File: config.mk
export PLATFORM = asap7
export DESIGN_NAME = ps2_key_buffer
export DESIGN_NICKNAME = d
export VERILOG_FILES = /design/src/rtl/ps2_pkg.sv /design/src/rtl/sync_fifo.sv /design/src/rtl/ps2_key_buffer.sv
export SDC_FILE = /design/constraint.sdc
export NUM_CORES = 1
export LEC_CHECK = 0
export BUFFER_PORTS_ARGS = -buffer_cell BUFx2_ASAP7_75t_R
export CORE_AREA = 1 1 15.4 15.6
export CORNER = TC
export CTS_BUF_LIST = BUFx8_ASAP7_75t_R
export DETAILED_ROUTE_END_ITERATION = 10
export DIE_AREA = 0 0 16.4 16.6
export PLACE_DENSITY_LB_ADDON = 0.05
export SLEW_MARGIN = 0
export SYNTH_ARGS = -nofsm -noshare
export SYNTH_HDL_FRONTEND = slang
export SYNTH_SLANG_ARGS = --single-unit
File: constraint.sdc
# times in ps, capacitances in fF
create_clock -name clock -period 530 [get_ports clock]
set_input_delay 132.5 -clock clock [delete_from_list [all_inputs] [get_ports clock]]
set_output_delay 132.5 -clock clock [all_outputs]
set_load 2 [all_outputs]
File: src/rtl/ps2_pkg.sv
// Shared types and status-register bit positions for the PS/2 key buffer.
package ps2_pkg;

   typedef enum logic [1:0] {IDLE, DATA, PARITY, STOP} ps2_state_t;

   localparam int ST_NONEMPTY = 0;
   localparam int ST_FULL     = 1;
   localparam int ST_FERR     = 2;
   localparam int ST_OVF      = 3;

endpackage

File: src/rtl/sync_fifo.sv
// Single-clock show-ahead FIFO; a pop in the same cycle frees a slot for a push when full.
module sync_fifo #(
   parameter int WIDTH = 8,
   parameter int DEPTH = 16
) (
   input  logic             clock,
   input  logic             reset,
   input  logic             push,
   input  logic [WIDTH-1:0] din,
   input  logic             pop,
   output logic [WIDTH-1:0] dout,
   output logic             full,
   output logic             empty
);

   localparam int AW = $clog2(DEPTH);

   logic [WIDTH-1:0] mem_q [DEPTH];
   logic [AW:0]      wr_ptr_q, wr_ptr_d;
   logic [AW:0]      rd_ptr_q, rd_ptr_d;
   logic             do_push;
   logic             do_pop;

   // Pointers carry one extra wrap bit so full and empty are distinguishable.
   assign empty   = (wr_ptr_q == rd_ptr_q);
   assign full    = (wr_ptr_q[AW] != rd_ptr_q[AW]) &&
                    (wr_ptr_q[AW-1:0] == rd_ptr_q[AW-1:0]);
   assign do_pop  = pop && !empty;
   assign do_push = push && (!full || do_pop);
   assign dout    = mem_q[rd_ptr_q[AW-1:0]];

   always_comb begin
      wr_ptr_d = wr_ptr_q;
      rd_ptr_d = rd_ptr_q;
      if (do_push) wr_ptr_d = wr_ptr_q + (AW+1)'(1);
      if (do_pop)  rd_ptr_d = rd_ptr_q + (AW+1)'(1);
   end

   always_ff @(posedge clock) begin
      if (!reset) begin
         wr_ptr_q <= '0;
         rd_ptr_q <= '0;
      end else begin
         wr_ptr_q <= wr_ptr_d;
         rd_ptr_q <= rd_ptr_d;
      end
   end

   always_ff @(posedge clock) begin
      if (do_push) mem_q[wr_ptr_q[AW-1:0]] <= din;
   end

endmodule

File: src/rtl/ps2_key_buffer.sv
// PS/2 keyboard receiver on the CPU clock: synchroniser, frame FSM with timeout,
// scancode FIFO, memory-mapped data/status registers and a level key interrupt.
module ps2_key_buffer
   import ps2_pkg::*;
#(
   parameter int          DEPTH     = 16,
   parameter logic [15:0] BASE_ADDR = 16'hFF00,
   parameter int          TIMEOUT   = 1000
) (
   input  logic        clock,
   input  logic        reset,
   input  logic        ps2_clk,
   input  logic        ps2_dat,
   input  logic [15:0] raddr,
   input  logic        rd_strobe,
   output logic [15:0] rdata,
   input  logic [15:0] waddr,
   input  logic [15:0] wdata,
   input  logic        wenable,
   output logic        irq,
   input  logic        reset_irq
);

   localparam logic [15:0] STAT_ADDR = BASE_ADDR + 16'd1;
   localparam int          TW        = $clog2(TIMEOUT + 1);

   logic          clk_s1_q, clk_s2_q, clk_prev_q;
   logic          dat_s1_q, dat_s2_q;
   logic          fall_edge;

   ps2_state_t    state_q, state_d;
   logic [2:0]    bit_cnt_q, bit_cnt_d;
   logic [7:0]    shift_q, shift_d;
   logic          parity_q, parity_d;
   logic [TW-1:0] tmo_q, tmo_d;
   logic          push_d, push_q;
   logic [7:0]    push_data_q;
   logic          ferr_set;

   logic          frame_err_q, frame_err_d;
   logic          overflow_q, overflow_d;
   logic          pending_q, pending_d;
   logic [15:0]   rdata_q, rdata_d;
   logic [15:0]   status;

   logic          fifo_full, fifo_empty, fifo_pop, push_ok;
   logic [7:0]    fifo_dout;
   logic          data_rd, stat_rd, other_rd, stat_wr;
   logic          unused_wdata;

   assign unused_wdata = ^{wdata[15:4], wdata[1:0]};

   always_ff @(posedge clock) begin
      if (!reset) begin
         clk_s1_q   <= 1'b1;
         clk_s2_q   <= 1'b1;
         clk_prev_q <= 1'b1;
         dat_s1_q   <= 1'b1;
         dat_s2_q   <= 1'b1;
      end else begin
         clk_s1_q   <= ps2_clk;
         clk_s2_q   <= clk_s1_q;
         clk_prev_q <= clk_s2_q;
         dat_s1_q   <= ps2_dat;
         dat_s2_q   <= dat_s1_q;
      end
   end

   assign fall_edge = !clk_s2_q && clk_prev_q;

   always_comb begin
      state_d   = state_q;
      bit_cnt_d = bit_cnt_q;
      shift_d   = shift_q;
      parity_d  = parity_q;
      tmo_d     = tmo_q;
      push_d    = 1'b0;
      ferr_set  = 1'b0;
      if (fall_edge) begin
         tmo_d = '0;
         case (state_q)
            IDLE: begin
               if (!dat_s2_q) begin
                  state_d   = DATA;
                  bit_cnt_d = 3'd0;
               end
            end
            DATA: begin
               shift_d   = {dat_s2_q, shift_q[7:1]};
               bit_cnt_d = bit_cnt_q + 3'd1;
               if (bit_cnt_q == 3'd7) state_d = PARITY;
            end
            PARITY: begin
               parity_d = dat_s2_q;
               state_d  = STOP;
            end
            STOP: begin
               state_d = IDLE;
               if (dat_s2_q && (^{shift_q, parity_q})) push_d   = 1'b1;
               else                                    ferr_set = 1'b1;
            end
            default: state_d = IDLE;
         endcase
      end else if (state_q != IDLE) begin
         // A stalled keyboard must not leave the receiver stuck mid-frame.
         if (tmo_q == TW'(TIMEOUT - 1)) begin
            state_d  = IDLE;
            tmo_d    = '0;
            ferr_set = 1'b1;
         end else begin
            tmo_d = tmo_q + TW'(1);
         end
      end else begin
         tmo_d = '0;
      end
   end

   always_ff @(posedge clock) begin
      if (!reset) begin
         state_q     <= IDLE;
         bit_cnt_q   <= 3'd0;
         shift_q     <= 8'h00;
         parity_q    <= 1'b0;
         tmo_q       <= '0;
         push_q      <= 1'b0;
         push_data_q <= 8'h00;
      end else begin
         state_q     <= state_d;
         bit_cnt_q   <= bit_cnt_d;
         shift_q     <= shift_d;
         parity_q    <= parity_d;
         tmo_q       <= tmo_d;
         push_q      <= push_d;
         push_data_q <= shift_q;
      end
   end

   assign data_rd  = rd_strobe && (raddr == BASE_ADDR);
   assign stat_rd  = (raddr == STAT_ADDR);
   assign other_rd = rd_strobe && !data_rd && !stat_rd;
   assign stat_wr  = wenable && (waddr == STAT_ADDR);
   assign fifo_pop = data_rd && !fifo_empty;
   assign push_ok  = push_q && (!fifo_full || fifo_pop);

   sync_fifo #(
      .WIDTH (8),
      .DEPTH (DEPTH)
   ) u_fifo (
      .clock (clock),
      .reset (reset),
      .push  (push_q),
      .din   (push_data_q),
      .pop   (fifo_pop),
      .dout  (fifo_dout),
      .full  (fifo_full),
      .empty (fifo_empty)
   );

   always_comb begin
      status              = 16'h0000;
      status[ST_NONEMPTY] = !fifo_empty;
      status[ST_FULL]     = fifo_full;
      status[ST_FERR]     = frame_err_q;
      status[ST_OVF]      = overflow_q;
   end

   // Sticky flags and the irq pending bit: a set in the same cycle beats a clear.
   always_comb begin
      rdata_d     = rdata_q;
      overflow_d  = overflow_q;
      frame_err_d = frame_err_q;
      pending_d   = pending_q;
      if (data_rd)       rdata_d = fifo_empty ? 16'h0000 : {8'h00, fifo_dout};
      else if (stat_rd)  rdata_d = status;
      else if (other_rd) rdata_d = 16'h0000;
      if (stat_wr && wdata[3]) overflow_d  = 1'b0;
      if (stat_wr && wdata[2]) frame_err_d = 1'b0;
      if (push_q && !push_ok)  overflow_d  = 1'b1;
      if (ferr_set)            frame_err_d = 1'b1;
      if (reset_irq)           pending_d   = 1'b0;
      if (push_ok)             pending_d   = 1'b1;
   end

   always_ff @(posedge clock) begin
      if (!reset) begin
         rdata_q     <= 16'h0000;
         overflow_q  <= 1'b0;
         frame_err_q <= 1'b0;
         pending_q   <= 1'b0;
      end else begin
         rdata_q     <= rdata_d;
         overflow_q  <= overflow_d;
         frame_err_q <= frame_err_d;
         pending_q   <= pending_d;
      end
   end

   assign rdata = rdata_q;
   assign irq   = pending_q;

endmodule

==> results of run 1 <==
## cells in the mapped netlist (all sizes together)
cell type | number | area [µm²]
OR3 | 13 | 1.14
AOI21 | 135 | 15.7
AO21 | 63 | 5.51
INV | 68 | 2.97
NAND2 | 58 | 5.13
OA33 | 4 | 0.583
AOI22 | 2 | 0.292
TIELO | 1 | 0.0437
OR5 | 2 | 0.233
AND2 | 161 | 14.2
AO33 | 1 | 0.146
AND5 | 4 | 0.467
AOI211 | 15 | 2.62
NOR2 | 30 | 2.62
BUF | 65 | 4.99
AO32 | 4 | 0.467
OR2 | 27 | 2.36
OA21 | 12 | 1.22
AND4 | 7 | 0.714
OAI21 | 18 | 2.10
DFFHQN | 191 | 55.7
OR4 | 16 | 1.63
OA211 | 47 | 5.48
XOR2 | 6 | 0.962
XNOR2 | 13 | 2.11
AND3 | 30 | 2.62
## sequential cells by signal, indices dropped and copies added, names as in the netlist, 2 cells and up, named ones only
signal,flops
u_fifo.mem_q,128
tmo_q,10
push_data_q,8
rdata,8
shift_q,8
u_fifo.rd_ptr_q,5
u_fifo.wr_ptr_q,5
bit_cnt_q,3
state_q,2
## cells by family after synthesis
group           Yosys count  share of synthesized area, %
xor+xnor                 19                          2.33
compound gates          301                          25.9
buf+inv                 133                          6.03
other cells               1                        0.0331
simple gates            348                          23.6
flops                   191                          42.2
## stage by stage
stage / power (µW) / setup slack [ps]
6_report: 749 / 141
4_1_cts: 749 / 145
5_1_grt: 762 / 135
2_1_floorplan: 450 / 153
3_3_place_gp: 455 / 84.2
3_5_place_dp: 455 / 81.1
## power by group
part	total (µW)	switching, µW	internal [µW]	leakage [µW]
logic	13.5	7.29	6.14	0.100
registers	424	0.573	424	0.0409
clock network	311	181	130	0.00633
total	749	189	560	0.147
## worst max path at each step
stage,start,endpoint,slack (ps)
6_report,raddr[10],u_fifo.mem_q[2][4],141
5_1_grt,raddr[10],u_fifo.mem_q[2][5],135
4_1_cts,raddr[14],u_fifo.mem_q[2][5],145
3_5_place_dp,raddr[14],u_fifo.mem_q[2][3],81
3_3_place_gp,raddr[10],u_fifo.mem_q[2][0],84
2_1_floorplan,raddr[10],register,153
## per-layer routing
metal	vias up	share of wire [%]	track usage, %
M1	3374	-	-
M7	-	0	0
M6	0	0	0
M2	4631	41	29.3
M5	0	1.5	2.23
M3	418	48	22.4
M4	44	9.0	2.63
## area by class of cell
class                   instances  area [µm²]
fillers                      1094        64.7
clock inverters                15        3.12
tie cells                       8       0.350
clock buffers                  17        2.97
inverters                      68        2.99
repair buffers                 56        4.18
well taps                     106        3.09
flip-flops and latches        191        55.7
multi-input cells             668        68.4
==> results.cfg, run 1 <==
[final_layout]
fin_nets = 1065
finish.instance_area_um2 = 141
instances_no_fill = 1129
final_common_cell = DFFHQNx1
num_antenna_cells = 0
final_core_util_pct = 68.5
syn_to_final_growth_pct = 6.60
drive_above_1_share_pct = 35.1
mostFrequentLayoutCells = DFFHQNx1, AND2x2, AOI21x1, INVx1, AO21x1

[placed_design]
dpl.hpwl_um = 1790
place_area_um2 = 135
dp.cells = 1097
port_buffers = 49
gp_congestion = 0.569

[floorplanning]
std_cell_rows = 53
start_util_pct = 64.3
dieHeight_um = 16.6
core_area_um2 = 206
die_w_um = 16.4
io_pins = 72
design.die.area_um2 = 272

[routing]
m3_length_um = 1240
remaining_drc_errors = 0
ant_nets = 0
first_iter_violations = 207
drt-m2-wl_um = 1060
totalWireLength_um = 2560
wl_per_cell_um = 2.27
wl_m4_um = 230
via_count = 8467
vias_per_cell = 7.50
drt_pass1_iterations = 4

[timing]
setup_tns_ps = 0
tightest_slew_ps = 256
period_share_pct = 73.4
setup_viol = 0
slew_viol_final = 0
relSlewSlack_pct = 19.9
holdWs_ps = 46.2
hold_viol_final = 0
rsz0062_at_grt = false
layout_min_cycle_time_ps = 389
max_freq_ghz = 2.57
clock_skew_ps = 7.07

[critical_path]
crit_required_ps = 585
crit_family = simple AND/OR/NAND/NOR gates
worstPathArrival_ps = 444
cp_num_cells = 8
slowest_delay_ps = 77
path_class = input port to register
path_buf_inv = 3
crit_slowest_cell = OR5x1
worst_setup_path_start_kind = input port
path_max_fanout = 15
cp_cell_sequence = BUFx2 > INVx1 > OR4x1 > OR5x1 > BUFx3 > AND2x4 > NOR2x1 > AOI21x1
reg2reg_depth = 5
rrSetupSlack_ps = 150
cp-end-kind = register
r2r_end = rdata[3]

[cts]
clockRootBuffer = BUFx8
cts_sinks = 191
tritoncts = built
cts_resized = 0
cts_setup_buffers = 0
insertion_delay_ps = 68
clockBufferDepth = 2
numCtsBuffers = 17
ctsHtreeMaxLevel = 4
postCtsHoldBufs = 0
clk_pin_slew_worst_paths_ps = 24

[logic_synthesis]
syn_avg_cell_area_um2 = 0.133
synth_area_um2 = 132
synth_warnings = 1
ys_types = 31
netlist_instances = 993
yosysSeqAreaShare_pct = 42.2
synth_seq_cells = 191

[global_route]
track_usage_pct = 11.6
overflow = 0
grt_pass1_wl_um = 3990
grt_max_degree = 72
grt_pass1_vias = 7663

[hold_path]
min_from = clk_s1_q
hold_path_depth = 1
hold_end = clk_s2_q
min_path_type = register to register

[power]
cellPowerDensity_nw_per_um2 = 5320
ir_worst_vdd_mv = 2.24
leakage_uw = 0.147

[status]
status = completed

[run]
max-cap-violations = 0
No activity file was read; power rests on OpenSTA's default activity.
==> inputs of run 2 (changes only) <==
--- a/config.mk
+++ b/config.mk
@@ -5,12 +5,13 @@
 export SDC_FILE = /design/constraint.sdc
 export NUM_CORES = 1
 export LEC_CHECK = 0
+export ABC_AREA = 1
 export BUFFER_PORTS_ARGS = -buffer_cell BUFx2_ASAP7_75t_R
-export CORE_AREA = 1 1 15.4 15.6
+export CORE_AREA = 1 1 17.2 17.4
 export CORNER = TC
 export CTS_BUF_LIST = BUFx8_ASAP7_75t_R
 export DETAILED_ROUTE_END_ITERATION = 10
-export DIE_AREA = 0 0 16.4 16.6
+export DIE_AREA = 0 0 18.2 18.4
 export PLACE_DENSITY_LB_ADDON = 0.05
 export SLEW_MARGIN = 0
 export SYNTH_ARGS = -nofsm -noshare
==> constraint.sdc (replaced) <==
# times in ps, capacitances in fF
create_clock -name clock -period 390 [get_ports clock]
set_input_delay 97.5 -clock clock [delete_from_list [all_inputs] [get_ports clock]]
set_output_delay 97.5 -clock clock [all_outputs]
set_load 2 [all_outputs]
==> run 2 against run 1 <==
Effect of this change:
- sequential power increased by 36%
- routed wire length up 18%
- non-clock buffer count rose by 30
- hold slack got worse by 0.54 ps
- critical path depth is 2 higher
- synthesized area grew 23%
- clock skew is essentially flat
- sequential share of layout area is 7.2 points lower
- combinational power increased by 82%
- register-to-register slack worse by 120 ps
- total power is 37% higher
==> results.cfg, run 2 <==
[critical_path]
rrSetupSlack_ps = 27
crit_family = simple AND/OR/NAND/NOR gates
worst_setup_path_start_kind = register
cp-end-kind = register
slowest_delay_ps = 72
path_buf_inv = 3
reg2reg_depth = 10
path_class = register to register
crit_required_ps = 443
path_max_fanout = 26
crit_slowest_cell = DFFHQNx1
worstPathArrival_ps = 416
cp_cell_sequence = XOR2x2 > NOR2x1 > NAND3x2 > INVx2 > OAI21x1 > BUFx6f > NAND2x2 > INVx3 > NAND2x1 > AND3x1
cp_num_cells = 10
r2r_end = u_fifo.wr_ptr_q[0]
worstReg2RegStart = u_fifo.rd_ptr_q[3]

[logic_synthesis]
synth_area_leader_cell = DFFHQNx1
ys_types = 34
synth_area_leaders = DFFHQNx1, NOR3x1, AOI21x1
async_reset_ff_share_pct = 0
synth_seq_cells = 191
synth_area_um2 = 162
syn_avg_cell_area_um2 = 0.127
yosys.area.top_type_share_pct = 34.3
netlist_top_cells_count = DFFHQNx1, INVx1, NOR2x1
synth_warnings = 1
yosysMostFrequentCell = DFFHQNx1
yosysSeqAreaShare_pct = 34.3
netlist_instances = 1280
synthFlopType = DFFHQNx1

[routing]
ant_nets = 0
totalWireLength_um = 3010
vias_per_cell = 7.17
via_count = 10300
first_iter_violations = 160
remaining_drc_errors = 0
wl_per_cell_um = 2.10
drt_pass1_iterations = 4

[final_layout]
largest_reg_flops = 128
instances_no_fill = 1435
finish.instance_area_um2 = 172
final_core_util_pct = 65.7
fillers = 1434
drive_above_1_share_pct = 19.0
mostFrequentLayoutCells = DFFHQNx1, INVx1, NOR2x1, AOI21x1, NAND2x1
syn_to_final_growth_pct = 5.90
final_common_cell = DFFHQNx1
register_area_um2 = 55.7
num_antenna_cells = 0
multi_input_area_um2 = 90.7
fin_nets = 1357

[floorplanning]
design.die.area_um2 = 335
io_pins = 72
start_util_pct = 62.1
die_w_um = 18.2
std_cell_rows = 60
dieHeight_um = 18.4
core_area_um2 = 262

[hold_path]
hold_end = clk_s2_q
min_from = clk_s1_q
hold_path_depth = 1
min_path_type = register to register

[placed_design]
dpl.hpwl_um = 2030
dp.cells = 1403
gp_congestion = 0.552
port_buffers = 49
place_area_um2 = 166

[timing]
relSlewSlack_pct = 40.2
clock_skew_ps = 7.04
rsz0062_at_grt = false
max_freq_ghz = 2.75
slew_viol_final = 0
period_share_pct = 93.1
setup_tns_ps = 0
layout_min_cycle_time_ps = 363
tightest_slew_ps = 191
hold_viol_final = 0
setup_viol = 0

[cts]
insertion_delay_ps = 67
cts_setup_buffers = 0
clockRootBuffer = BUFx8
ctsHtreeMaxLevel = 4
tritoncts = built
numCtsBuffers = 17
cts_resized = 0
clk_pin_slew_worst_paths_ps = 25
cts_sinks = 191
postCtsHoldBufs = 0
clockBufferDepth = 2

[global_route]
grt_util_m2_pct = 28.1
grt.busiest_layer = M2
grt_pass1_vias = 9402
track_usage_pct = 11.1
grt_util_m3_pct = 22.3
grt_max_degree = 43
grt_pass1_wl_um = 4800
overflow = 0
grt.m4_usage_pct = 2.37

[power]
cellPowerDensity_nw_per_um2 = 5980
ir_worst_vdd_mv = 2.61
leakage_uw = 0.163
fin_total_pwr_uw = 1030

[status]
status = completed

[run]
max-cap-violations = 0
## run 2: cells by family after synthesis
family,share of synthesized area (%)
and+or+nand+nor,33.0
AOI/OAI and AO/OA,21.3
buffers and inverters,9.77
DFF,34.3
xor gates and xnor gates,1.58
other,0.0269
## run 2: power breakdown
group	internal [µW]	total, µW	switching (µW)
Combinational	10.9	24.6	13.5
Sequential	577	578	1.24
Clock	177	426	249
## run 2: worst max path at each step
| stage | startpoint | end | slack, ps |
|---|---|---|---|
| after floorplan | raddr[12] | u_fifo.mem_q[10][0] | 42 |
| after global placement | raddr[14] | u_fifo.wr_ptr_q[0] | 3 |
| after detailed placement | raddr[14] | u_fifo.wr_ptr_q[0] | 1 |
| after CTS | u_fifo.rd_ptr_q[3] | u_fifo.wr_ptr_q[0] | 27 |
| after global routing | u_fifo.rd_ptr_q[3] | u_fifo.wr_ptr_q[0] | 11 |
| final | u_fifo.rd_ptr_q[3] | u_fifo.wr_ptr_q[0] | 27 |
## run 2: layer usage
| layer | routed length [µm] | up-vias |
|---|---|---|
| M7 | 0 | - |
| M6 | 0 | 0 |
| M5 | 27 | 0 |
| M4 | 271 | 39 |
| M3 | 1470 | 488 |
| M2 | 1240 | 5594 |
| M1 | - | 4166 |
## run 2: cell type report
class                   count  share of cell area [%]
well taps                 120                    2.04
repair buffers             86                    4.54
flip-flops and latches    191                    32.4
clock buffers              17                    1.73
multi-input cells         828                    52.8
clock inverters            15                    1.93
tie cells                   8                   0.204
inverters                 170                    4.38
## run 2: metrics by stage
stage | setup slack [ps] | hold WS, ps
floorplan | 41.6 | 45.7
CTS | 26.9 | 46.3
detailed placement | 1.14 | 46.2
global route | 10.9 | 44.5
finish | 27.0 | 45.7
global placement | 2.54 | 45.8
==> inputs of run 3 (changes only) <==
--- a/config.mk
+++ b/config.mk
@@ -7,12 +7,12 @@
 export LEC_CHECK = 0
 export ABC_AREA = 1
 export BUFFER_PORTS_ARGS = -buffer_cell BUFx2_ASAP7_75t_R
-export CORE_AREA = 1 1 17.2 17.4
+export CORE_AREA = 1 1 17.3 17.5
 export CORNER = TC
-export CTS_BUF_LIST = BUFx8_ASAP7_75t_R
 export DETAILED_ROUTE_END_ITERATION = 10
-export DIE_AREA = 0 0 18.2 18.4
+export DIE_AREA = 0 0 18.3 18.5
 export PLACE_DENSITY_LB_ADDON = 0.05
+export RECOVER_POWER = 100
 export SLEW_MARGIN = 0
 export SYNTH_ARGS = -nofsm -noshare
 export SYNTH_HDL_FRONTEND = slang
==> run 3 against run 2 <==
Effect of this change:
- cell area up 0.13%
- clock-buffer cell count increased by 2
- sequential cell count stayed put
- combinational power about the same
- critical path type unchanged
- largest power group unchanged
- highest routed layer unchanged
==> results.cfg, run 3 (synthesis results as in run 2) <==
[cts]
clk_pin_slew_worst_paths_ps = 23
ctsHtreeMaxLevel = 4
numCtsBuffers = 17
cts_sinks = 191
postCtsHoldBufs = 0
tritoncts = built
cts_resized = 0
clockRootBuffer = BUFx4
clockBufferDepth = 2
cts_setup_buffers = 0
insertion_delay_ps = 89

[routing]
via_count = 10300
wl_per_cell_um = 2.13
ant_nets = 0
drt_pass1_iterations = 3
vias_per_cell = 7.22
first_iter_violations = 147
totalWireLength_um = 3050
remaining_drc_errors = 0

[timing]
hold_viol_final = 0
clock_skew_ps = 8.33
tightest_slew_ps = 198
max_freq_ghz = 2.77
rsz0062_at_grt = false
relSlewSlack_pct = 38.0
holdWs_ps = 28.0
layout_min_cycle_time_ps = 361
slew_viol_final = 0
period_share_pct = 92.6
setup_tns_ps = 0
setup_viol = 0

[power]
fin_total_pwr_uw = 1110
ir_worst_vdd_mv = 4.51
intPower_uw = 829
power_frac_comb_pct = 2.2
seqPwrFrac_pct = 52.3
switching_share_pct = 25.1
switching_power_uw = 278
clkPwrFrac_pct = 45.4
leakage_uw = 0.164
cellPowerDensity_nw_per_um2 = 6430

[critical_path]
worstPathArrival_ps = 435
cp-end-kind = register
path_class = register to register
worst_setup_path_start_kind = register
path_max_fanout = 25
crit_required_ps = 464

[global_route]
grt_max_degree = 105
grt_pass1_vias = 9560
overflow = 0
track_usage_pct = 11.0
grt_pass1_wl_um = 4840

[placed_design]
place_area_um2 = 165
dp.cells = 1401
gp_congestion = 0.542
dpl.hpwl_um = 2020
port_buffers = 49

[final_layout]
fin_nets = 1355
drive_above_1_share_pct = 18.7
fillers = 1451
finish.instance_area_um2 = 172
instances_no_fill = 1433
num_antenna_cells = 0
largest_reg_flops = 128
mostFrequentLayoutCells = DFFHQNx1, INVx1, NOR2x1, AOI21x1, NAND2x1
syn_to_final_growth_pct = 6.04
final_common_cell = DFFHQNx1

[floorplanning]
design.die.area_um2 = 339
core_area_um2 = 263
io_pins = 72
dieHeight_um = 18.5
start_util_pct = 61.7
std_cell_rows = 60
die_w_um = 18.3

[run]
max-cap-violations = 0

[hold_path]
min_path_type = input port to register

[status]
status = completed
## run 3: cell types whose count changed in the layout (fill, tap and decap cells not counted), moves of 3 or more
cell     before  now
BUFx10        1   19
BUFx8        17    0
BUFx6f       15    9
NAND3x2       5    2
NAND3x1      10   13
## run 3: path summary, 6_finish.rpt
kind | cells after the start | start | slack [ps] | endpoint
worst max-delay path | 10 | u_fifo.rd_ptr_q[3] | 29 | u_fifo.mem_q[2][6]
worst min-delay path | 2 | ps2_clk | 28 | clk_s1_q
worst max register to register | 10 | u_fifo.rd_ptr_q[3] | 29 | u_fifo.mem_q[2][6]
worst min register to register | 1 | clk_s1_q | 44 | clk_s2_q
## run 3: worst max-delay path, cell delays in order, from the launching register on
cell and delay, ps:
DFFHQNx1 70, XOR2x2 43, NOR2x1 24, NAND3x2 21
INVx1 18, OAI21x1 13, BUFx6f 25, NAND2x2 20
BUFx3 47, OR3x1 40, NAND2x1 13
## run 3: cell type report
class                   count  area [µm²]  share of cell area (%)
multi-input cells         828        90.3                    52.5
inverters                 170        7.51                    4.36
clock buffers              19        3.92                    2.28
tie cells                   8       0.350                   0.203
repair buffers             84        7.48                    4.35
flip-flops and latches    191        55.7                    32.4
well taps                 120        3.50                    2.03
clock inverters            13        3.31                    1.92
## run 3: per-stage QoR
stage	setup WS [ps]	utilization, %
2_1_floorplan	41.6	-
3_3_place_gp	9.77	62.8
3_5_place_dp	7.35	62.8
4_1_cts	33.0	65.6
5_1_grt	11.7	65.4
6_report	29.0	65.4
## run 3: power by group through the flow
stage / clock (µW) / combinational, µW / sequential, µW
after global placement: 0 / 24.4 / 603
after global routing: 524 / 25.7 / 579
final: 503 / 24.5 / 579
after CTS: 507 / 24.6 / 580
after floorplan: 0 / 17.0 / 603
after detailed placement: 0 / 24.6 / 603
## run 3: per-layer routing
| metal | vias up | GRT usage, % | wire (µm) |
|---|---|---|---|
| M1 | 4166 | - | - |
| M2 | 5715 | 26.5 | 1230 |
| M3 | 437 | 22.8 | 1530 |
| M4 | 30 | 2.62 | 253 |
| M5 | 0 | 1.55 | 32 |
| M6 | 0 | 0 | 0 |
| M7 | - | 0 | 0 |
